## config.mk

```make
export PLATFORM = asap7
export DESIGN_NAME = frame_rx
export DESIGN_NICKNAME = d
export VERILOG_FILES = /design/src/rtl/frame_rx_pkg.sv /design/src/rtl/frame_rx_outreg.sv /design/src/rtl/frame_rx.sv
export SDC_FILE = /design/constraint.sdc
export NUM_CORES = 1
export LEC_CHECK = 0
export ABC_CLOCK_PERIOD_IN_PS = 1070
export BUFFER_PORTS_ARGS = -buffer_cell BUFx2_ASAP7_75t_R
export CAP_MARGIN = 10
export CORE_MARGIN = 1.5
export CORE_UTILIZATION = 50
export CORNER = TC
export CTS_BUF_LIST = BUFx2_ASAP7_75t_R
export CTS_CLUSTER_SIZE = 20
export DETAILED_ROUTE_END_ITERATION = 8
export PLACE_DENSITY = 0.83
export SETUP_SLACK_MARGIN = 40.0
export SLEW_MARGIN = 40
export SYNTH_ARGS = -nofsm -noshare
export SYNTH_HDL_FRONTEND = slang
export SYNTH_HIERARCHICAL = 1
export SYNTH_MINIMUM_KEEP_SIZE = 0
export SYNTH_SLANG_ARGS = --single-unit
export TNS_END_PERCENT = 30
```

## constraint.sdc

```tcl
# times in ps, capacitances in fF
create_clock -name clk -period 1070 [get_ports clk]
set_input_delay 0 -clock clk [delete_from_list [all_inputs] [get_ports clk]]
set_output_delay 0 -clock clk [all_outputs]
set_load 1 [all_outputs]
```

## src/rtl/frame_rx_pkg.sv

```systemverilog
// Shared framing definitions for the frame decoder and the matching TX-side framer.
package frame_rx_pkg;
  typedef enum logic [1:0] {
    HDR = 2'd0,
    PAY = 2'd1,
    TRL = 2'd2
  } state_t;

  localparam logic [7:0] FRAME_MAGIC = 8'hA5;
endpackage

```

## src/rtl/frame_rx_outreg.sv

```systemverilog
// Single-entry output register with valid/ready handshake and a last flag.
module frame_rx_outreg #(
  parameter int WIDTH = 64
) (
  input  logic             clk,
  input  logic             reset_n,
  input  logic             load,
  input  logic [WIDTH-1:0] load_bits,
  input  logic             load_last,
  output logic             load_rdy,
  output logic             out_val,
  output logic [WIDTH-1:0] out_bits,
  output logic             out_last,
  input  logic             out_rdy
);
  // Slot is free when empty or draining this cycle.
  assign load_rdy = !out_val || out_rdy;

  always_ff @(posedge clk or negedge reset_n) begin
    if (!reset_n) begin
      out_val  <= 1'b0;
      out_last <= 1'b0;
      out_bits <= '0;
    end else if (load) begin
      out_val  <= 1'b1;
      out_last <= load_last;
      out_bits <= load_bits;
    end else if (out_val && out_rdy) begin
      out_val  <= 1'b0;
      out_last <= 1'b0;
    end
  end
endmodule

```

## src/rtl/frame_rx.sv

```systemverilog
// Frame decoder: strips header/trailer, forwards payload cut-through, checks magic and XOR sum.
module frame_rx
  import frame_rx_pkg::*;
#(
  parameter int         WIDTH     = 64,
  parameter int         LEN_WIDTH = 8,
  parameter logic [7:0] MAGIC     = FRAME_MAGIC,
  parameter int         CNT_WIDTH = 16
) (
  input  logic                 clk,
  input  logic                 reset_n,
  input  logic                 in_val,
  input  logic [WIDTH-1:0]     in_bits,
  output logic                 in_rdy,
  output logic                 out_val,
  output logic [WIDTH-1:0]     out_bits,
  output logic                 out_last,
  input  logic                 out_rdy,
  output logic                 done_val,
  output logic                 done_ok,
  output logic                 magic_err,
  output logic [CNT_WIDTH-1:0] good_cnt,
  output logic [CNT_WIDTH-1:0] bad_cnt
);
  state_t               state, state_n;
  logic [WIDTH-1:0]     sum;
  logic [LEN_WIDTH-1:0] rem;
  logic                 load_rdy, acc, hdr_ok, load, rem_last;

  // in_rdy depends only on state and the output slot, never on in_val.
  assign in_rdy   = (state == PAY) ? load_rdy : 1'b1;
  assign acc      = in_val && in_rdy;
  assign hdr_ok   = in_bits[WIDTH-1 -: 8] == MAGIC;
  assign load     = acc && (state == PAY);
  assign rem_last = rem == LEN_WIDTH'(1);

  frame_rx_outreg #(.WIDTH(WIDTH)) u_outreg (
    .clk       (clk),
    .reset_n   (reset_n),
    .load      (load),
    .load_bits (in_bits),
    .load_last (rem_last),
    .load_rdy  (load_rdy),
    .out_val   (out_val),
    .out_bits  (out_bits),
    .out_last  (out_last),
    .out_rdy   (out_rdy)
  );

  always_comb begin
    state_n = state;
    case (state)
      HDR: if (acc && hdr_ok)
             state_n = (in_bits[LEN_WIDTH-1:0] != '0) ? PAY : TRL;
      PAY: if (acc && rem_last) state_n = TRL;
      TRL: if (acc) state_n = HDR;
      default: state_n = HDR;
    endcase
  end

  always_ff @(posedge clk or negedge reset_n) begin
    if (!reset_n) state <= HDR;
    else          state <= state_n;
  end

  always_ff @(posedge clk or negedge reset_n) begin
    if (!reset_n) begin
      sum       <= '0;
      rem       <= '0;
      done_val  <= 1'b0;
      done_ok   <= 1'b0;
      magic_err <= 1'b0;
      good_cnt  <= '0;
      bad_cnt   <= '0;
    end else begin
      done_val  <= 1'b0;
      magic_err <= 1'b0;
      if (acc) begin
        case (state)
          HDR: begin
            if (hdr_ok) begin
              sum <= in_bits;
              rem <= in_bits[LEN_WIDTH-1:0];
            end else begin
              magic_err <= 1'b1;
            end
          end
          PAY: begin
            sum <= sum ^ in_bits;
            rem <= rem - LEN_WIDTH'(1);
          end
          TRL: begin
            done_val <= 1'b1;
            done_ok  <= in_bits == sum;
            // Counters saturate at all-ones.
            if (in_bits == sum) begin
              if (good_cnt != '1) good_cnt <= good_cnt + CNT_WIDTH'(1);
            end else begin
              if (bad_cnt != '1) bad_cnt <= bad_cnt + CNT_WIDTH'(1);
            end
          end
          default: ;
        endcase
      end
    end
  end
endmodule

```

==> results of run 1 <==
==> final cells by class <==
class                      instances  area share [%]
clock inverter                    15            1.19
clock buffer                      17           0.614
inverter                         176            3.85
tie                              175            3.80
multi-input combinational        612            33.2
tap                              124            1.79
sequential                       175            32.9
timing repair buffer             590            22.6
==> Yosys cell counts, types with 18 or more instances <==
cell type,instances
DFFASRHQNx1,175
INVx1,175
AO21x1,87
OR3x1,75
AND2x2,69
XNOR2x2,64
OAI21x1,63
OA211x2,61
AO21x2,50
BUFx2,42
XNOR2x1,30
OR4x1,23
AND3x1,18
==> state kept, by name (all words and copies together), names as in the netlist <==
signal / cells
state: 2
bad_cnt: 16
rem: 8
sum: 64
magic_err: 1
u_outreg/out_bits: 64
done_ok: 1
u_outreg/out_val: 1
done_val: 1
u_outreg/out_last: 1
good_cnt: 16
==> through the flow <==
step | util, % | cells
floorplan | - | 1196
global placement | 57.9 | 1437
detailed placement | 58.3 | 1442
CTS | 67.2 | 1771
global route | 70.6 | 1884
finish | 70.6 | 1884
==> routing by layer <==
layer	vias up	part of all wire, %	global-route usage (%)
M7	-	0.099	0
M6	2	0	0
M5	2	3.8	2.71
M4	161	13	2.25
M3	1210	53	23.3
M2	7092	31	25.1
M1	4637	-	-
==> worst max-delay path by stage <==
stage / endpoint / from / slack (ps)
after global routing: sum[33] / state[1] / 460
after floorplan: good_cnt[2] / good_cnt[0] / 695
after global placement: sum[29] / state[1] / 533
final: sum[20] / state[1] / 475
after CTS: sum[43] / state[1] / 549
after detailed placement: sum[34] / state[1] / 572
==> logic make-up after synthesis <==
kind of cell / count (synthesis) / share of synthesized area (%)
compound gates: 293 / 21.2
xor+xnor: 94 / 10.6
buf+inv: 234 / 8.60
flops: 175 / 45.4
other cells: 2 / 0.0599
simple gates: 225 / 14.1
==> worst max-delay path, delay by kind of cell, from the launching register on <==
family                 cells  cell delay, ps
AOI/OAI and AO/OA          3             111
buffers and inverters      5             224
DFF                        1             118
and+or+nand+nor            2              82
==> power breakdown <==
part | internal (W) | switching (W)
clock | 0.0000256 | 0.0000826
sequential | 0.000286 | 0.0000588
combinational | 0.000307 | 0.000230
==> summary.txt, run 1 <==
synth unique cells: 31
DRT iter0 DRCs: 376
period utilization: 55.6%
Rows: 62
first-pass GRT wire length: 5830 um
FMAX: 1680 MHz
post-synthesis instance area: 146 sq um
Min Hold Slack: 8.26 ps
synthesized instance count: 1023
sequential fraction of the synthesis area: 45.4%
Reg-to-Reg End: sum[20]
Core Area: 286 sq um
measured slew at the worst slew-check pin: 206 ps
Critical Path End Type: flip-flop
Via-to-Cell Ratio: 6.96
P_leak: 151 nW
nets: 1815
synthesis-stage register bit count: 175
Design Power: 0.000991 W
crit-path max cell delay: 118 ps
Post-CTS Setup Inserts: 0
Worst Path Required: 1165 ps
ys async rst share: 100%
register area: 66.3 sq um
CTS sink count: 175
Hold-fix buffers, CTS: 297
most frequent cells in the layout: 589 x BUFx2, 175 x DFFASRHQNx1, 175 x TIEHIx1, 174 x INVx1, 87 x AO21x1
H-tree levels: 4
routability cong.: 0.547
Die Y: 20.1 um
fillers: 1178
status: finished clean
Slowest-stage cell, CP: DFFASRHQNx1
starting density of the core: 51.1%
vias in the first global route: 11455
Max Slew Vio Count: 0
largest net degree at the start of global routing: 139
max_cap viols: 0
Hold EP: sum[3]
FF-to-FF setup slack: 475 ps
Clock transition at path regs: 54 ps
Die Width: 20.1 um
Area contributors post-synth: DFFASRHQNx1 45%, XNOR2x2 7.0%, INVx1 5.2%
Peak VDD IR: 0.00189 V
Yosys top cell area share: 45.4%
Primary FF master, synth: DFFASRHQNx1
critical path data arrival time: 690 ps
die area: 403 sq um
CTS tree: built
critical-path cell list: INVx3 > OR3x1 > AND2x2 > OA211x2 > BUFx8 > BUFx24 > BUFx24 > OA211x2 > AO21x1 > BUFx2
Ports: 170
final setup violation count: 0
WL M4: 510 um
Ys Warns: 33
Clock Root Buffer: BUFx2
WL final: 4050 um
R2R depth: 10
Post-CTS Resized: 0
Cell Area, Placed: 167 sq um
clk buf depth: 2
setup ws final: 475 ps
RSZ-0062 raised after global routing: no
slew margin rel.: 35.5%
CTS buffer count: 17
worst min path class: in2reg
Routed WL per cell: 2.15 um
number of remaining DRC errors: 0
post-place setup slack: 572 ps
min-delay src: in_bits[3]
first drt pass iteration count: 4
crit-path max FO: 62
M3 wire len: 2130 um
power density cells: 4910 nW/um^2
Synth-to-Final Area Change: 38.1%
critical path launch point type: flip-flop
multi-input logic area: 67.0 sq um
shortest period the worst path allows: 595 ps
via count: 13104
commonest non-fill, non-tap cell in the layout: BUFx2
worst skew pair latency: 96 ps
post-detail-place hpwl: 2200 um
Critical R2R Launch: state[1]
leading area contributor after synthesis: DFFASRHQNx1
mean post-synth cell area: 0.143 sq um
Antenna Nets Post-Route: 0
TNS Setup: 0 ps
Hold Path Stages: 7
final instance area: 202 sq um
antenna fix cells: 0
overall routing resource usage: 11.0%
endpoints failing hold: 0
Fin Clk Skew: 12.2 ps
critical path class: reg2reg
Port Buffers: 169
grt total ovfl: 0
share of layout cells above drive strength 1: 50.2%
wl on M2: 1250 um
(Power assumes the default switching activity.)
==> run 2: changes to the inputs <==
ABC_CLOCK_PERIOD_IN_PS = 494   (was 1070)
PLACE_DENSITY = 0.86   (was 0.83)
clock period = 494 ps   (was 1070 ps; I/O delays follow)
==> summary.txt, run 2 (synthesized netlist as in run 1, its figures left out) <==
Critical Path End Type: flip-flop
number of remaining DRC errors: 0 (unchanged)
most frequent cells in the layout: 588 x BUFx2, 175 x DFFASRHQNx1, 175 x TIEHIx1, 174 x INVx1, 87 x AO21x1
max_cap viols: 0 (unchanged)
TNS Setup: 0 ps (unchanged)
antenna fix cells: 0 (unchanged)
status: finished clean
overall routing resource usage: 11.3% (+0.34 points)
period utilization: 89.4% (+34 points)
Ports: 170 (unchanged)
routability cong.: 0.568 (+3.7%)
Max Slew Vio Count: 0 (unchanged)
share of layout cells above drive strength 1: 50.2% (about the same)
critical path launch point type: flip-flop
worst skew pair latency: 98 ps (+2 ps)
commonest non-fill, non-tap cell in the layout: BUFx2
Antenna Nets Post-Route: 0 (unchanged)
clk buf depth: 2 (unchanged)
final setup violation count: 0 (unchanged)
critical path data arrival time: 517 ps (-173 ps)
WL M4: 583 um (+14%)
DRT iter0 DRCs: 408 (+8.5%)
endpoints failing hold: 0 (unchanged)
Cell Area, Placed: 166 sq um (about the same)
WL final: 4180 um (+3.2%)
wl on M2: 1240 um (-1.3%)
via count: 13163 (+0.45%)
CTS tree: built
RSZ-0062 raised after global routing: no
shortest period the worst path allows: 442 ps (-154 ps)
power density cells: 10700 nW/um^2 (+120%)
Die Width: 20.1 um (unchanged)
Final Util: 70.2% (-0.40 points)
CTS buffer count: 17 (unchanged)
H-tree levels: 4 (unchanged)
CTS sink count: 175 (unchanged)
Die Y: 20.1 um (unchanged)
FMAX: 2260 MHz (+35%)
slew margin rel.: 46.4% (+11 points)
Fin Clk Skew: 14.4 ps (+2.19 ps)
Clock transition at path regs: 59 ps (+5 ps)
Synth-to-Final Area Change: 37.4%
Regs by FF count: sum: 64 flops, u_outreg/out_bits: 64 flops
nets: 1816 (+0.055%)
Clock Root Buffer: BUFx2
Routed WL per cell: 2.22 um (+3.1%)
first drt pass iteration count: 4 (unchanged)
measured slew at the worst slew-check pin: 172 ps (-34.8 ps)
first-pass GRT wire length: 5990 um (+2.8%)
Worst Path Required: 569 ps (-596 ps)
grt total ovfl: 0 (unchanged)
final non-filler cell total: 1885 (+0.053%)
worst min path class: in2reg
Via-to-Cell Ratio: 6.98 (+0.40%)
Rows: 62 (unchanged)
starting density of the core: 51.1% (unchanged)
die area: 403 sq um (unchanged)
P_leak: 148 nW (-2.0%)
Core Area: 286 sq um (unchanged)
Post-CTS Setup Inserts: 0 (unchanged)
M3 wire len: 2180 um (+2.5%)
crit-path max FO: 20 (-68%)
final instance area: 201 sq um (-0.57%)
post-detail-place hpwl: 2270 um (+3.2%)
vias in the first global route: 11473 (+0.16%)
critical path class: reg2reg
largest net degree at the start of global routing: 111 (-20%)
Peak VDD IR: 0.00413 V (+120%)
dpl cells: 1447 (+0.35%)
Port Buffers: 169 (unchanged)
run 2: final timing paths:
| kind | start | endpoint | slack, ps | depth (start not counted) |
|---|---|---|---|---|
| max | sum[62] | bad_cnt[1] | 52 | 8 |
| min reg2reg | u_outreg/out_bits[53] | u_outreg/out_bits[53] | 68 | 2 |
| max reg2reg | sum[62] | bad_cnt[1] | 52 | 8 |
| max in group asynchronous | reset_n | u_outreg/out_bits[49] | 417 | 7 |
| min in group asynchronous | reset_n | u_outreg/out_bits[25] | 10 | 7 |
| min | in_bits[34] | u_outreg/out_bits[34] | 8 | 7 |
run 2: stage by stage:
| stage | worst slack (ps) | power, W | hold WS, ps |
|---|---|---|---|
| floorplan | 119 | 0.00152 | -21.2 |
| global placement | 80.5 | 0.00167 | 29.5 |
| detailed placement | 74.1 | 0.00169 | 30.1 |
| CTS | 65.5 | 0.00208 | -54.6 |
| global route | 45.4 | 0.00222 | -0.0360 |
| finish | 52.3 | 0.00215 | 7.80 |
run 2: routing by layer:
layer  global-route usage (%)  share of wire [%]
M2                       25.9                 30
M3                       23.0                 52
M4                       3.14                 14
M5                       3.08                4.2
M6                     0.0304                  0
M7                     0.0971                  0
run 2: cell type report:
type / instances / area [sq um]
Fill cell: 1169 / 85.1
Multi-Input combinational cell: 612 / 67.0
Sequential cell: 175 / 66.3
Timing Repair Buffer: 591 / 44.1
Inverter: 176 / 7.73
Tie cell: 175 / 7.65
Tap cell: 124 / 3.62
Clock inverter: 15 / 2.81
Clock buffer: 17 / 1.24
run 2: power breakdown:
| part | switching, W | internal [W] |
|---|---|---|
| combinational | 0.000509 | 0.000659 |
| sequential | 0.000131 | 0.000620 |
| clock | 0.000177 | 0.0000556 |
run 2: what timing repair did:
action / 4_1_cts / 5_1_grt
hold endpoints to repair: 221 / 116
hold buffers: 297 / 107
setup endpoints to repair: 0 / 0
run 2: critical path, stage by stage, from the launching register on:
cell and delay, ps:
DFFASRHQNx1 93, XNOR2x1 31, OR4x1 36, OR5x1 41, OR4x1 40, OR4x1 68
BUFx6f 43, AND3x1 28, XNOR2x2 30
==> run 3: changes to the inputs <==
--- a/config.mk
+++ b/config.mk
@@ -15,5 +15,5 @@
 export CTS_CLUSTER_SIZE = 20
 export DETAILED_ROUTE_END_ITERATION = 8
-export PLACE_DENSITY = 0.86
+export PLACE_DENSITY = 0.76
 export SETUP_SLACK_MARGIN = 40.0
 export SLEW_MARGIN = 40
==> constraint.sdc (replaced) <==
# times in ps, capacitances in fF
create_clock -name clk -period 494 [get_ports clk]
set_input_delay 49.4 -clock clk [delete_from_list [all_inputs] [get_ports clk]]
set_output_delay 49.4 -clock clk [all_outputs]
set_load 1 [all_outputs]
==> summary.txt, run 3 (synthesized netlist as in run 1, its figures left out) <==
status: finished clean
Peak VDD IR: 0.00389 V (-5.8%)
Clock Root Buffer: BUFx2
Die Width: 20.1 um (unchanged)
first drt pass iteration count: 5 (+1)
most frequent cells in the layout: 337 x BUFx2, 175 x DFFASRHQNx1, 175 x TIEHIx1, 174 x INVx1, 87 x AO21x1
critical path launch point type: flip-flop
TNS Setup: 0 ps (unchanged)
grt total ovfl: 0 (unchanged)
shortest period the worst path allows: 433 ps (-8.86 ps)
period utilization: 87.6% (-1.8 points)
Core Area: 286 sq um (unchanged)
Routed WL per cell: 2.10 um (-5.5%)
critical path data arrival time: 504 ps (-13 ps)
share of layout cells above drive strength 1: 41.7% (-8.5 points)
Post-CTS Setup Inserts: 0 (unchanged)
P_leak: 129 nW (-13%)
fillers: 1489 (+27%)
CTS tree: built
crit path launch: sum[62]
Regs by FF count: sum: 64 flops, u_outreg/out_bits: 64 flops
Synth-to-Final Area Change: 24.4%
post-detail-place hpwl: 2240 um (-1.3%)
worst min path class: in2reg
Clock transition at path regs: 51 ps (-8 ps)
vias in the first global route: 10231 (-11%)
WL final: 3410 um (-18%)
Antenna Nets Post-Route: 0 (unchanged)
final setup violation count: 0 (unchanged)
RSZ-0062 raised after global routing: no
H-tree levels: 4 (unchanged)
Worst Path Required: 565 ps (-4 ps)
endpoints failing hold: 0 (unchanged)
Critical Path End Type: flip-flop
Port Buffers: 169 (unchanged)
clk buf depth: 2 (unchanged)
die area: 403 sq um (unchanged)
overall routing resource usage: 10.0% (-1.3 points)
worst skew pair latency: 93 ps (-5 ps)
WL M4: 394 um (-32%)
Critical R2R Launch: sum[62]
commonest non-fill, non-tap cell in the layout: BUFx2
FMAX: 2310 MHz (+2.0%)
M3 wire len: 1710 um (-22%)
Rows: 62 (unchanged)
wl on M2: 1210 um (-2.3%)
CTS buffer count: 17 (unchanged)
Max Slew Vio Count: 0 (unchanged)
via count: 11375 (-14%)
slew margin rel.: 37.3% (-9.1 points)
routability cong.: 0.551 (-3.0%)
critical path class: reg2reg
DRT iter0 DRCs: 310 (-24%)
Via-to-Cell Ratio: 6.98 (about the same)
first-pass GRT wire length: 5300 um (-11%)
Die Y: 20.1 um (unchanged)
min-delay src: in_bits[56]
max_cap viols: 0 (unchanged)
CTS sink count: 175 (unchanged)
number of remaining DRC errors: 0 (unchanged)
crit-path max FO: 18 (-10%)
nets: 1560 (-14%)
antenna fix cells: 0 (unchanged)
Fin Clk Skew: 10.1 ps (-4.26 ps)
largest net degree at the start of global routing: 99 (-11%)
power density cells: 10700 nW/um^2 (-0.71%)
starting density of the core: 51.1% (unchanged)
Min Hold Slack: 8.33 ps (+0.532 ps)
measured slew at the worst slew-check pin: 201 ps (+29.1 ps)
Ports: 170 (unchanged)
run 3: layer usage:
metal  vias up  GRT usage, %  part of all wire (%)
M2        6283          23.6                    35
M1        4125             -                     -
M4         118          2.66                    12
M6           0             0                     0
M7           -             0                     0
M3         849          20.3                    50
M5           0          2.34                   3.1
run 3: cell type report:
| class | count | area [sq um] | share of cell area [%] |
|---|---|---|---|
| tie | 175 | 7.65 | 4.21 |
| timing repair buffer | 335 | 26.1 | 14.4 |
| clock buffer | 18 | 1.31 | 0.722 |
| sequential | 175 | 66.3 | 36.5 |
| tap | 124 | 3.62 | 1.99 |
| clock inverter | 14 | 1.94 | 1.07 |
| multi-input combinational | 612 | 67.0 | 36.9 |
| inverter | 176 | 7.73 | 4.25 |
run 3: metrics by stage:
step / cell area, sq um / cells / util (%) / setup slack, ps / total power (W)
finish: 182 / 1629 / 63.6 / 61.2 / 0.00194
global route: 182 / 1629 / 63.6 / 49.0 / 0.00200
CTS: 180 / 1607 / 62.9 / 62.8 / 0.00192
detailed placement: 167 / 1444 / 58.4 / 72.3 / 0.00169
global placement: 166 / 1442 / 58.1 / 77.2 / 0.00167
floorplan: 154 / 1196 / - / 119 / 0.00152
run 3: what timing repair did:
| action | in CTS | in global routing |
|---|---|---|
| endpoints found under the setup margin | 0 | 0 |
| gates resized for setup | 0 | 0 |
| hold buffers | 131 | 20 |
| hold endpoints to repair | 188 | 30 |
run 3: worst paths after layout:
kind | endpoint | slack [ps] | cells after the start
hold / removal | sum[56] | 8 | 4
setup reg to reg | good_cnt[13] | 61 | 8
hold reg to reg | rem[1] | 66 | 1
max in group asynchronous | u_outreg/out_bits[24] | 329 | 7
setup / recovery | good_cnt[13] | 61 | 8
min in group asynchronous | sum[5] | 20 | 5
run 3: worst max-delay path, cell delays in order (launching register included):
cell	delay (ps)
DFFASRHQNx1	87
XNOR2x1	30
OR4x1	38
OR5x1	40
OR4x1	41
OR4x1	74
BUFx6f	44
OR4x1	41
XNOR2x1	14
run 3: power by group:
group / switching, W / internal [W]
clock network: 0.000166 / 0.0000533
logic: 0.000439 / 0.000537
registers: 0.000120 / 0.000620
total: 0.000725 / 0.00121
